$ cat src/rtl/xor_pipe_unit.sv
// Pipelined WIDTH-bit XOR/XNOR/accumulate/parity engine with a valid/ready handshake.
// Results leave in accept order after STAGES cycles; the whole pipe stalls as one unit.
module xor_pipe_unit #(
   parameter int WIDTH  = 8,
   parameter int STAGES = 2
) (
   input  logic             clk,
   input  logic             rst_n,
   input  logic [WIDTH-1:0] in_a,
   input  logic [WIDTH-1:0] in_b,
   input  logic [1:0]       mode,
   input  logic             acc_clr,
   input  logic             in_valid,
   output logic             in_ready,
   output logic [WIDTH-1:0] out_data,
   output logic             out_valid,
   input  logic             out_ready,
   output logic [WIDTH-1:0] acc_value
);

   localparam logic [1:0] MODE_XOR    = 2'b00;
   localparam logic [1:0] MODE_XNOR   = 2'b01;
   localparam logic [1:0] MODE_ACCUM  = 2'b10;
   localparam logic [1:0] MODE_PARITY = 2'b11;

   logic             w_adv;
   logic             w_accept;
   logic [WIDTH-1:0] w_ab;
   logic [WIDTH-1:0] w_acc_base;
   logic [WIDTH-1:0] w_acc_next;
   logic [WIDTH-1:0] w_result;

   logic [WIDTH-1:0] r_acc;
   logic             r_valid [STAGES];
   logic [WIDTH-1:0] r_data  [STAGES];

   // Advance depends only on the registered output stage, so in_ready has no path from the operands.
   assign w_adv    = !r_valid[STAGES-1] || out_ready;
   assign w_accept = in_valid && w_adv;

   // A coincident clear wins over the old accumulator contents.
   assign w_ab       = in_a ^ in_b;
   assign w_acc_base = acc_clr ? '0 : r_acc;
   assign w_acc_next = w_acc_base ^ w_ab;

   always_comb begin
      w_result = w_ab;
      case (mode)
         MODE_XOR:    w_result = w_ab;
         MODE_XNOR:   w_result = ~w_ab;
         MODE_ACCUM:  w_result = w_acc_next;
         MODE_PARITY: begin
            w_result    = '0;
            w_result[0] = ^w_ab;
         end
         default:     w_result = w_ab;
      endcase
   end

   always_ff @(posedge clk) begin
      if (!rst_n) begin
         r_acc <= '0;
      end else if (w_accept && (mode == MODE_ACCUM)) begin
         r_acc <= w_acc_next;
      end else if (acc_clr) begin
         r_acc <= '0;
      end
   end

   // Bubbles travel like data; nothing moves while the output is blocked.
   always_ff @(posedge clk) begin
      if (!rst_n) begin
         for (int i = 0; i < STAGES; i++) begin
            r_valid[i] <= 1'b0;
            r_data[i]  <= '0;
         end
      end else if (w_adv) begin
         r_valid[0] <= in_valid;
         r_data[0]  <= w_result;
         for (int i = 1; i < STAGES; i++) begin
            r_valid[i] <= r_valid[i-1];
            r_data[i]  <= r_data[i-1];
         end
      end
   end

   assign in_ready  = w_adv;
   assign out_valid = r_valid[STAGES-1];
   assign out_data  = r_data[STAGES-1];
   assign acc_value = r_acc;

endmodule

$ cat config.mk
export PLATFORM = ihp-sg13g2
export DESIGN_NAME = xor_pipe_unit
export DESIGN_NICKNAME = d
export VERILOG_FILES = /design/src/rtl/xor_pipe_unit.sv
export SDC_FILE = /design/constraint.sdc
export NUM_CORES = 1
export LEC_CHECK = 0
export BUFFER_PORTS_ARGS = -buffer_cell sg13g2_buf_1
export CAP_MARGIN = 10
export CORE_UTILIZATION = 58
export DETAILED_ROUTE_END_ITERATION = 10
export PLACE_DENSITY = 0.86
export SLEW_MARGIN = 10
export SYNTH_ARGS = -nofsm -noshare
export SYNTH_HDL_FRONTEND = slang
export SYNTH_SLANG_ARGS = --single-unit
$ cat constraint.sdc
create_clock -name clk -period 1.8 [get_ports clk]
set_input_delay 0.09 -clock clk [delete_from_list [all_inputs] [get_ports clk]]
set_output_delay 0.09 -clock clk [all_outputs]
set_load 0.05 [all_outputs]
==> summary.md, run 1 <==
| Metric | Value |
|---|---|
| Status | `complete, no violations` |
| N_taps | `0` |
| Setup bufs post-CTS | `0` |
| FF/Latch Area | `between 1000 and 1500 µm²` |
| Layout area overhead | `15.9%` |
| Drt total wl | `4.49 mm` |
| Metal2 Wirelength | `around 2.6 mm` |
| R2R depth | `6` |
| WL Metal4 | `87 µm` |
| Mux cell area share after synthesis | `approximately 3.9%` |
| Final Hold Vio Count | `0` |
| Final setup fails | `0` |
| Fillcell total | `around 250` |
| Final nets | `~270` |
| CP max stage delay | `between 0.3 and 0.4 ns` |
| Die W | `between 100 and 150 µm` |
| N_diodes | `0` |
| CP most frequent cell | `nor2_1` |
| Max-cap viol count | `0` |
| Starting Density | `59.8%` |
| First-pass GRT wire length | `between 7 and 8 mm` |
| Required time of the worst setup path | `roughly 1.9 ns` |
| CTS root buf | `buf_2` |
| Fraction of the mapped netlist area in compound gates | `a little over 8%` |
| Max Freq | `around 0.8 GHz` |
| Gate count after technology mapping | `between 150 and 200` |
| TritonCTS Sinks | `26` |
| CP max stage cell | `nand4_1` |
| Synth top area cells | `dfrbpq_1, xnor2_1, nor2_1` |
| Pwr dens | `378 nW/µm²` |
| DP Worst Slack | `between 0.4 and 0.5 ns` |
| Synth area leader | `dfrbpq_1` |
| CTS H-tree depth | `2` |
| Hold WC Path Type | `in2reg` |
| Fraction of layout cells with a size suffix above 1 | `around 2.5%` |
| Most frequent cells after synthesis | `nor2_1, dfrbpq_1, xnor2_1` |
| Unique masters post-synth | `23` |
| Mapped Avg Cell Area | `roughly 16 µm²` |
| VDD IR-drop max | `about 3 mV` |
| Main combinational cell family by area after synthesis | `simple AND/OR/NAND/NOR gates` |
| Final period util | `a little over two thirds` |
| Clock latency at the later pin of the worst-skew pair | `~0.22 ns` |
| Die area | `roughly 11000 µm²` |
| CTS clock-pin slew for the worst setup and hold paths | `about 0.08 ns` |
| Slew Limit Fails | `0` |
| Main synth FF type | `dfrbpq_1` |
| Critical Path End Type | `flop` |
| Fin crit period | `1.27 ns` |
| Max-fanout violation count | `0` |
| Cell area after synthesis | `around 2800 µm²` |
| Row Count | `18` |
| Xor/xnor share of the synthesized area | `around 16%` |
| Placed cell areas | `around 3200 µm²` |
| Worst Tran Pin Value | `roughly 0.42 ns` |
| Design Power | `between 1 and 1.5 mW` |
| Leak Pwr | `around 100 nW` |
| WL/cell | `between 15 and 20 µm` |
| Hold path cells | `3` |
| Congestion Overflow GR | `0` |
| Pin count of the biggest net entering global routing | `9` |
| Synth Warn # | `1` |
| Final Wtd Congestion | `0.509` |
| Relative slew slack | `between 80% and 90%` |
| Core Box Area | `4700 µm²` |
| Hold Worst Slack | `between 0.05 and 0.06 ns` |
| Count leader, synth | `nor2_1` |
| Chip height | `between 100 and 150 µm` |
| Yosys top cell area share | `45.3%` |
| TritonCTS Buffers | `5` |
| DRC errors left | `0` |
| Multi-input gate area | `around 1400 µm²` |
| CP arrival | `roughly 1.4 ns` |
| Vias in the first global route | `around 1300` |
| CP Launch Type | `flop` |
| CTS Hold Bufs | `0` |
| Longest Clk Path Bufs | `2` |
| IO buf count | `40` |
| RSZ-0062 raised after global routing | `no` |
| Yosys reg bits | `26` |
| Vias | `roughly 1200` |
| Layout Skew | `about 0.011 ns` |
| # IOs | `41` |
| Post-route ant nets | `0` |
| CTS tree | `done` |
| Design area | `approximately 3300 µm²` |
| Simple-gate share of the synthesized area | `about a fifth` |
| Setup WS post-layout | `0.532 ns` |
| Crit-path cells | `nor2b_1, inv_2, nand4_1, nor2_1, xor2_1, nor2_1` |
| Initial antenna violation count | `0` |
| Post-synthesis sequential area ratio | `a little under half` |
| WL Metal3 | `between 1.5 and 2 mm` |
| GRT Overall Usage | `under 10%` |
| DRT Pass-1 Iters | `4` |
| Final TNS setup | `0 ns` |
| Post-CTS sizing | `0` |
| CP max FO | `8` |
| Drt first-iter violations | `55` |
| Post-DR vias/cell | `5.00` |
| Detailed Place HPWL | `between 3 and 4 mm` |
| Crit Path Category | `reg2reg` |
==> final cells by class <==
cell class / count / area share [%]
multi-input cells: 129 / 41.6
flip-flops and latches: 26 / 39.1
repair buffers: 49 / 10.9
tie cells: 26 / 5.79
clock buffers: 5 / 1.39
inverters: 5 / 0.891
clock inverters: 2 / 0.334
==> layer usage <==
metal | GRT usage [%] | share of wire [%]
Metal4 | 0 | 1.9
Metal3 | 9.09 | 41
Metal5 | 0 | 0
Metal2 | 17.4 | 57
==> worst max-delay path, delay by kind of cell, from the launching register on <==
kind	cells	cell delay [ns]
buf+inv	1	0.09
simple gates	4	0.73
xor+xnor	1	0.15
flops	1	0.19
==> per-stage QoR <==
stage,instances,util (%)
after floorplan,203,-
after detailed placement,235,68.1
after global routing,242,69.3
after CTS,242,69.3
after global placement,235,68.1
final,242,69.3
==> logic make-up (layout without fill, tap and decap cells) <==
kind of cell    count (synthesis)  after routing
simple gates                   72             72
xor+xnor                       31             31
flops                          26             26
buf+inv                        22             61
compound gates                 20             20
mux                             6              6
other cells                     1             26
==> final timing paths <==
path	endpoint	start	slack, ns
hold reg to reg	r_data[0][9]	r_data[0][9]	0.30
setup reg to reg	acc_value[6]	r_valid[0][1]	0.53
setup / recovery	acc_value[6]	r_valid[0][1]	0.53
hold / removal	r_valid[0][0]	in_valid	0.05
==> registers in the layout (all words and copies together), names as in the netlist <==
signal     count
r_data        16
acc_value      8
r_valid        2
==> power breakdown <==
group	switching, mW	internal (mW)
clock network	0.128	0.0594
logic	0.124	0.0827
registers	0.0116	0.825
total	0.263	0.967
==> layout by cell type (no fill, tap or decap) <==
cell type and n:
a22oi_1 1, nor2b_1 2, a221oi_1 8, nand4_1 1, o21ai_1 2, nand3_1 1
nor2_1 31, buf_1 49, a21oi_1 9, buf_2 5, and2_1 3, inv_1 6
xor2_1 7, nand2b_1 7, nor3_1 8, nand2_1 18, dfrbpq_1 26, mux2_1 6
tiehi 26, inv_2 1, xnor2_1 24, nor4_1 1
(Power assumes the default switching activity.)
==> run 2, diff against run 1 <==
--- a/config.mk
+++ b/config.mk
@@ -7,9 +7,9 @@
 export LEC_CHECK = 0
 export BUFFER_PORTS_ARGS = -buffer_cell sg13g2_buf_1
 export CAP_MARGIN = 10
-export CORE_UTILIZATION = 58
+export CORE_UTILIZATION = 54
 export DETAILED_ROUTE_END_ITERATION = 10
-export PLACE_DENSITY = 0.86
+export PLACE_DENSITY = 0.81
 export SLEW_MARGIN = 10
 export SYNTH_ARGS = -nofsm -noshare
 export SYNTH_HDL_FRONTEND = slang
==> constraint.sdc (replaced) <==
create_clock -name clk -period 1.3 [get_ports clk]
set_input_delay 0.065 -clock clk [delete_from_list [all_inputs] [get_ports clk]]
set_output_delay 0.065 -clock clk [all_outputs]
set_load 0.05 [all_outputs]
==> run 2 against run 1 <==
- worst setup slack lost 0.22 ns
- global-route usage shrank 0.14 points
- sequential power grew 40%
- combinational power grew 39%
- core utilization shrank 1.2 points
- clock power grew 70%
- first-iteration DRC count grew 31%
- sequential cell count is the same
- highest routed layer unchanged
- worst hold slack gained 0.0034 ns
==> summary.md, run 2 (synthesis results as in run 1) <==
| Metric | Value |
|---|---|
| CP arrival | `1.06 ns (-0.32 ns)` |
| WL/cell | `19.1 µm (+2.9%)` |
| Drt first-iter violations | `72 (+31%)` |
| Worst hold path startpoint | `in_valid` |
| Chip height | `107 µm (+2.4%)` |
| Drt total wl | `4.69 mm (+4.6%)` |
| Critical Path End Type | `flop` |
| Core Box Area | `4870 µm² (+3.5%)` |
| Final Hold Vio Count | `0 (unchanged)` |
| IO buf count | `40 (unchanged)` |
| VDD IR-drop max | `3.20 mV (+6.4%)` |
| DRC errors left | `0 (unchanged)` |
| Die W | `107 µm (+2.4%)` |
| Crit-path cells | `nor2b_1, buf_1, buf_1, nor3_1, a22oi_1, o21ai_1` |
| Vias in the first global route | `1332 (+1.5%)` |
| Max-cap viol count | `0 (unchanged)` |
| Die area | `11500 µm² (+4.9%)` |
| TritonCTS Buffers | `5 (unchanged)` |
| Crit Reg-Reg Startpoint | `r_valid[0][1]` |
| DP Worst Slack | `0.255 ns (-0.239 ns)` |
| Reg2reg setup slack | `0.32 ns (-0.22 ns)` |
| CTS tree | `done` |
| CP most frequent cell | `buf_1` |
| Post-route ant nets | `0 (unchanged)` |
| Hold path cells | `3 (unchanged)` |
| Congestion Overflow GR | `0 (unchanged)` |
| Placed cell areas | `3230 µm² (+0.91%)` |
| Pin count of the biggest net entering global routing | `9 (unchanged)` |
| TritonCTS Sinks | `26 (unchanged)` |
| Setup WS post-layout | `0.316 ns (-0.216 ns)` |
| WL Metal4 | `57 µm (-34%)` |
| Post-DR vias/cell | `4.98 (-0.57%)` |
| Max Freq | `1.02 GHz (+29%)` |
| CP max stage delay | `0.19 ns (-0.20 ns)` |
| Metal2 Wirelength | `2.73 mm (+6.6%)` |
| Clock latency at the later pin of the worst-skew pair | `0.19 ns (-0.03 ns)` |
| Final TNS setup | `0 ns (unchanged)` |
| Post-CTS sizing | `0 (unchanged)` |
| # IOs | `41 (unchanged)` |
| CTS H-tree depth | `2 (unchanged)` |
| CP top delay family | `buffers and inverters` |
| Layout Skew | `0.00731 ns (-0.00363 ns)` |
| Design Power | `1.77 mW (+44%)` |
| CP Launch Type | `flop` |
| Layout area overhead | `17.9%` |
| Detailed Place HPWL | `3.80 mm (+2.6%)` |
| Final setup fails | `0 (unchanged)` |
| Longest Clk Path Bufs | `2 (unchanged)` |
| Max-fanout violation count | `0 (unchanged)` |
| Required time of the worst setup path | `1.38 ns (-0.54 ns)` |
| Final nets | `269 (+1.5%)` |
| Setup bufs post-CTS | `0 (unchanged)` |
| Leak Pwr | `106 nW (+6.8%)` |
| Vias | `1224 (+1.1%)` |
| Hold path endpoint | `r_valid[0][0]` |
| First-pass GRT wire length | `7.77 mm (+2.3%)` |
| Final Wtd Congestion | `0.509 (-0.14%)` |
| Hold WC Path Type | `in2reg` |
| N_diodes | `0 (unchanged)` |
| Pwr dens | `535 nW/µm² (+42%)` |
| Reg2reg end | `r_data[0][0]` |
| Worst Tran Pin Value | `0.239 ns (-0.186 ns)` |
| Max FFs per register | `16 (unchanged)` |
| Row Count | `18 (unchanged)` |
| GRT Overall Usage | `6.20% (-0.14 points)` |
| Most frequent cells in the layout | `buf_1, nor2_1, dfrbpq_1, tiehi, xnor2_1` |
| Final period util | `75.7% (+5.2 points)` |
| Status | `complete, no violations` |
| Worst Path Buf+Inv | `2 (+1)` |
| Crit Path Category | `reg2reg` |
| Initial antenna violation count | `0 (unchanged)` |
| CP max stage cell | `dfrbpq_1` |
| Slew Limit Fails | `0 (unchanged)` |
| Fraction of layout cells with a size suffix above 1 | `2.44% (-0.040 points)` |
| Commonest non-fill, non-tap cell in the layout | `buf_1` |
| RSZ-0062 raised after global routing | `no` |
| WL Metal3 | `1.90 mm (+3.6%)` |
| Post-layout util | `68.1% (-1.2 points)` |
| CP max FO | `8 (unchanged)` |
| N_taps | `0 (unchanged)` |
| CTS clock-pin slew for the worst setup and hold paths | `0.05 ns (-0.03 ns)` |
| CTS Hold Bufs | `0 (unchanged)` |
| Fin crit period | `0.984 ns (-0.284 ns)` |
| Design area | `3310 µm² (+1.7%)` |
| CTS root buf | `buf_4` |
| DRT Pass-1 Iters | `4 (unchanged)` |
| Top reg by flops | `r_data` |
| Relative slew slack | `90.5% (+7.4 points)` |
| R2R depth | `6 (unchanged)` |
| Starting Density | `57.8% (-2.0 points)` |
[run 2: cell count changes in the layout (fill, tap and decap cells not counted), sizes merged]
cell and delta:
buf +4
[run 2: area by class of cell]
class / count / area, µm²
Fill cell: 270 / 1550
Multi-Input combinational cell: 129 / 1350
Sequential cell: 26 / 1270
Timing Repair Buffer: 53 / 385
Tie cell: 26 / 189
Clock buffer: 5 / 72.6
Inverter: 5 / 29.0
Clock inverter: 2 / 10.9
[run 2: report_power, final]
| part | internal (mW) | total [mW] | switching [mW] |
|---|---|---|---|
| clock network | 0.147 | 0.317 | 0.170 |
| registers | 1.15 | 1.17 | 0.0164 |
| logic | 0.116 | 0.288 | 0.172 |
[run 2: tightest hold or removal path: stages]
cell and delay [ns]:
buf_1 0.06, nand2_1 0.04, a21oi_1 0.05
[run 2: worst max-delay path by stage]
stage                   from       endpoint  slack [ns]  cells after the start
2_1_floorplan  r_valid[0][1]  r_data[0][15]        0.23                      5
6_report       r_valid[0][1]   r_data[0][0]        0.32                      6
3_3_place_gp         mode[1]   r_data[0][0]        0.30                      7
3_5_place_dp         mode[0]   acc_value[1]        0.25                      7
5_1_grt        r_valid[0][1]   acc_value[1]        0.22                      7
4_1_cts        r_valid[0][1]       in_ready        0.29                      4
[run 2: routing by layer]
metal / global-route usage [%] / up-vias / share of wire [%]
Metal5: 0 / - / 0
Metal4: 0 / 0 / 1.2
Metal3: 8.90 / 14 / 41
Metal2: 16.9 / 505 / 58
Metal1: - / 705 / -
[run 2: per-stage QoR]
step	hold slack [ns]	instances
6_report	0.0535	246
5_1_grt	0.0487	246
4_1_cts	0.0502	246
3_5_place_dp	0.261	239
3_3_place_gp	0.253	239
2_1_floorplan	0.150	203
==> run 3, diff against run 2 <==
--- a/config.mk
+++ b/config.mk
@@ -5,11 +5,12 @@
 export SDC_FILE = /design/constraint.sdc
 export NUM_CORES = 1
 export LEC_CHECK = 0
+export ABC_AREA = 1
 export BUFFER_PORTS_ARGS = -buffer_cell sg13g2_buf_1
 export CAP_MARGIN = 10
-export CORE_UTILIZATION = 54
+export CORE_UTILIZATION = 49
 export DETAILED_ROUTE_END_ITERATION = 10
-export PLACE_DENSITY = 0.81
+export PLACE_DENSITY = 0.78
 export SLEW_MARGIN = 10
 export SYNTH_ARGS = -nofsm -noshare
 export SYNTH_HDL_FRONTEND = slang
==> constraint.sdc (replaced) <==
create_clock -name clk -period 0.9 [get_ports clk]
set_input_delay 0.045 -clock clk [delete_from_list [all_inputs] [get_ports clk]]
set_output_delay 0.045 -clock clk [all_outputs]
set_load 0.05 [all_outputs]
==> run 3 against run 2 <==
- cell area rose by 3.5%
- count of clock-buffer cells in the layout rose by 1
- die area rose by 5.7%
- critical path depth rose by 1
- sequential cell count did not move
- sequential share of layout area fell by 1.2 points
- sequential power rose by 43%
- area after synthesis fell by 1.5%
- first-iteration DRC count rose by 1.4%
- clock skew rose by 0.00098 ns
- critical path type unchanged
==> summary.md, run 3 <==
| Metric | Value |
|---|---|
| Status | `complete, no violations` |
| Max-cap viol count | `0 (unchanged)` |
| Yosys top cell area share | `46.0% (+0.71 points)` |
| R2R depth | `7 (+1)` |
| Vias in the first global route | `1393 (+4.6%)` |
| Synth top area cells | `dfrbpq_1, xnor2_1, nand2_1` |
| Hold Worst Slack | `0.0318 ns (-0.0217 ns)` |
| Layout area overhead | `23.9%` |
| DP Worst Slack | `-0.0372 ns (-0.292 ns)` |
| Cell area after synthesis | `2770 µm² (-1.5%)` |
| Gate count after technology mapping | `189 (+6.2%)` |
| Core Box Area | `5380 µm² (+11%)` |
| CTS root buf | `buf_4` |
| Commonest non-fill, non-tap cell in the layout | `buf_1` |
| Relative slew slack | `91.1% (+0.60 points)` |
| Fin crit period | `0.861 ns (-0.123 ns)` |
| Final nets | `292 (+8.6%)` |
| Hold path cells | `3 (unchanged)` |
| Fraction of layout cells with a size suffix above 1 | `7.04% (+4.6 points)` |
| Die area | `12100 µm² (+5.7%)` |
| Chip height | `110 µm (+2.8%)` |
| VDD IR-drop max | `6.82 mV (+110%)` |
| DRT Pass-1 Iters | `5 (+1)` |
| Final period util | `95.6% (+20 points)` |
| Reg2reg setup slack | `0.04 ns (-0.28 ns)` |
| Starting Density | `51.5% (-6.3 points)` |
| Hold path endpoint | `r_valid[0][0]` |
| CP Launch Type | `flop` |
| Setup bufs post-CTS | `0 (unchanged)` |
| RSZ-0062 raised after global routing | `yes` |
| # IOs | `41 (unchanged)` |
| Vias | `1311 (+7.1%)` |
| Fillcell total | `307 (+14%)` |
| Layout Skew | `0.00829 ns (+0.000982 ns)` |
| Die W | `110 µm (+2.8%)` |
| CTS clock-pin slew for the worst setup and hold paths | `0.05 ns (about the same)` |
| Yosys reg bits | `26 (unchanged)` |
| Row Count | `19 (+1)` |
| First-pass GRT wire length | `8.34 mm (+7.4%)` |
| CP arrival | `0.93 ns (-0.13 ns)` |
| Pin count of the biggest net entering global routing | `9 (unchanged)` |
| Multi-input gate area | `1330 µm² (-2.0%)` |
| Design Power | `2.61 mW (+47%)` |
| Count leader, synth | `nand2_1` |
| N_taps | `0 (unchanged)` |
| Required time of the worst setup path | `0.97 ns (-0.41 ns)` |
| Reg2reg end | `acc_value[4]` |
| Synth Warn # | `1 (unchanged)` |
| Max-fanout violation count | `0 (unchanged)` |
| Unique masters post-synth | `17 (-26%)` |
| Worst hold path startpoint | `in_valid` |
| Pwr dens | `761 nW/µm² (+42%)` |
| Final setup fails | `0 (unchanged)` |
| Final Wtd Congestion | `0.487 (-4.3%)` |
| N_diodes | `0 (unchanged)` |
| WL/cell | `17.8 µm (-6.8%)` |
| TritonCTS Buffers | `5 (unchanged)` |
| Critical Path End Type | `flop` |
| Post-DR vias/cell | `4.86 (-2.4%)` |
| Detailed Place HPWL | `4.05 mm (+6.6%)` |
| WL Metal4 | `107 µm (+88%)` |
| Setup WS post-layout | `0.0393 ns (-0.277 ns)` |
| Clock latency at the later pin of the worst-skew pair | `0.20 ns (about the same)` |
| WL Metal3 | `1.93 mm (+1.5%)` |
| Post-synthesis sequential area ratio | `46.0% (+0.71 points)` |
| Main synth FF type | `dfrbpq_1` |
| Worst Tran Pin Value | `0.224 ns (-0.0151 ns)` |
| Max FFs per register | `16 (unchanged)` |
| Max Used Layer | `Metal4` |
| CTS H-tree depth | `2 (unchanged)` |
| Post-layout util | `63.7% (-4.4 points)` |
| Congestion Overflow GR | `0 (unchanged)` |
| Synth area leader | `dfrbpq_1` |
| Drt total wl | `4.80 mm (+2.3%)` |
| FF/Latch Area | `1280 µm² (+0.14%)` |
| Final Hold Vio Count | `0 (unchanged)` |
| DRC errors left | `0 (unchanged)` |
| GRT Overall Usage | `6.15% (-0.047 points)` |
| Leak Pwr | `133 nW (+25%)` |
| Hold WC Path Type | `in2reg` |
| Most frequent cells after synthesis | `nand2_1, dfrbpq_1, o21ai_1` |
| IO buf count | `40 (unchanged)` |
| Drt first-iter violations | `73 (+1.4%)` |
| Metal2 Wirelength | `2.76 mm (+0.99%)` |
| Mapped Avg Cell Area | `14.6 µm² (-7.3%)` |
| TritonCTS Sinks | `26 (unchanged)` |
| CP max FO | `8 (unchanged)` |
| Crit Path Category | `reg2reg` |
| CTS tree | `done` |
| Slew Limit Fails | `0 (unchanged)` |
| Longest Clk Path Bufs | `2 (unchanged)` |
| Top reg by flops | `r_data` |
| Initial antenna violation count | `0 (unchanged)` |
| Post-route ant nets | `0 (unchanged)` |
| Crit Reg-Reg Startpoint | `r_valid[0][1]` |
| Most frequent cells in the layout | `buf_1, nand2_1, tiehi` |
| Max Freq | `1.16 GHz (+14%)` |
run 3: routing by layer:
layer   GRT usage, %  up-vias
Metal5             0        -
Metal4             0        0
Metal3          8.90       24
Metal2          16.7      534
Metal1             -      753
run 3: timing repair:
item	CTS	global route
endpoints found under the setup margin	6	16
gates resized for setup	1	2
hold buffers	0	0
hold endpoints to repair	0	0
run 3: area by class of cell:
type / instances / area share, %
clock buffer: 6 / 2.33
inverter: 17 / 2.96
tie: 26 / 5.51
clock inverter: 2 / 0.318
multi-input combinational: 135 / 38.7
timing repair buffer: 58 / 13.0
sequential: 26 / 37.2
run 3: report_power, final:
group	switching (mW)	internal, mW
Sequential	0.0175	1.66
Combinational	0.287	0.163
Clock	0.261	0.225
Total	0.566	2.04
run 3: cell families (layout without fill, tap and decap cells):
group           count (synthesis)  in the layout  share of synthesized area, %
compound gates                 48             48                          16.8
xor+xnor                       28             28                          14.7
buf+inv                        27             83                          6.16
flops                          26             26                          46.0
other cells                     1             26                         0.262
simple gates                   59             59                          16.1
run 3: stage by stage:
step | cells | TNS [ns] | cell area [µm²]
after floorplan | 214 | -0.937 | 2960
after global placement | 262 | 0 | 3330
after detailed placement | 262 | -0.0372 | 3330
after CTS | 270 | 0 | 3420
after global routing | 270 | -0.128 | 3430
final | 270 | 0 | 3430
run 3: worst max-delay path by stage:
stage | startpoint | to
6_report | r_valid[0][1] | acc_value[4]
4_1_cts | r_valid[0][1] | r_data[0][14]
5_1_grt | r_valid[0][1] | acc_value[4]
3_3_place_gp | in_a[6] | r_data[0][0]
2_1_floorplan | r_valid[0][1] | acc_value[6]
3_5_place_dp | in_a[3] | r_data[0][0]
run 3: worst max-delay path, stage by stage (launching register included):
cell and delay, ns:
dfrbpq_2 0.19, nor2b_2 0.09, inv_4 0.04, nand2_2 0.06, nor2_2 0.08, inv_2 0.08, a21o_1 0.12, a21oi_1 0.08
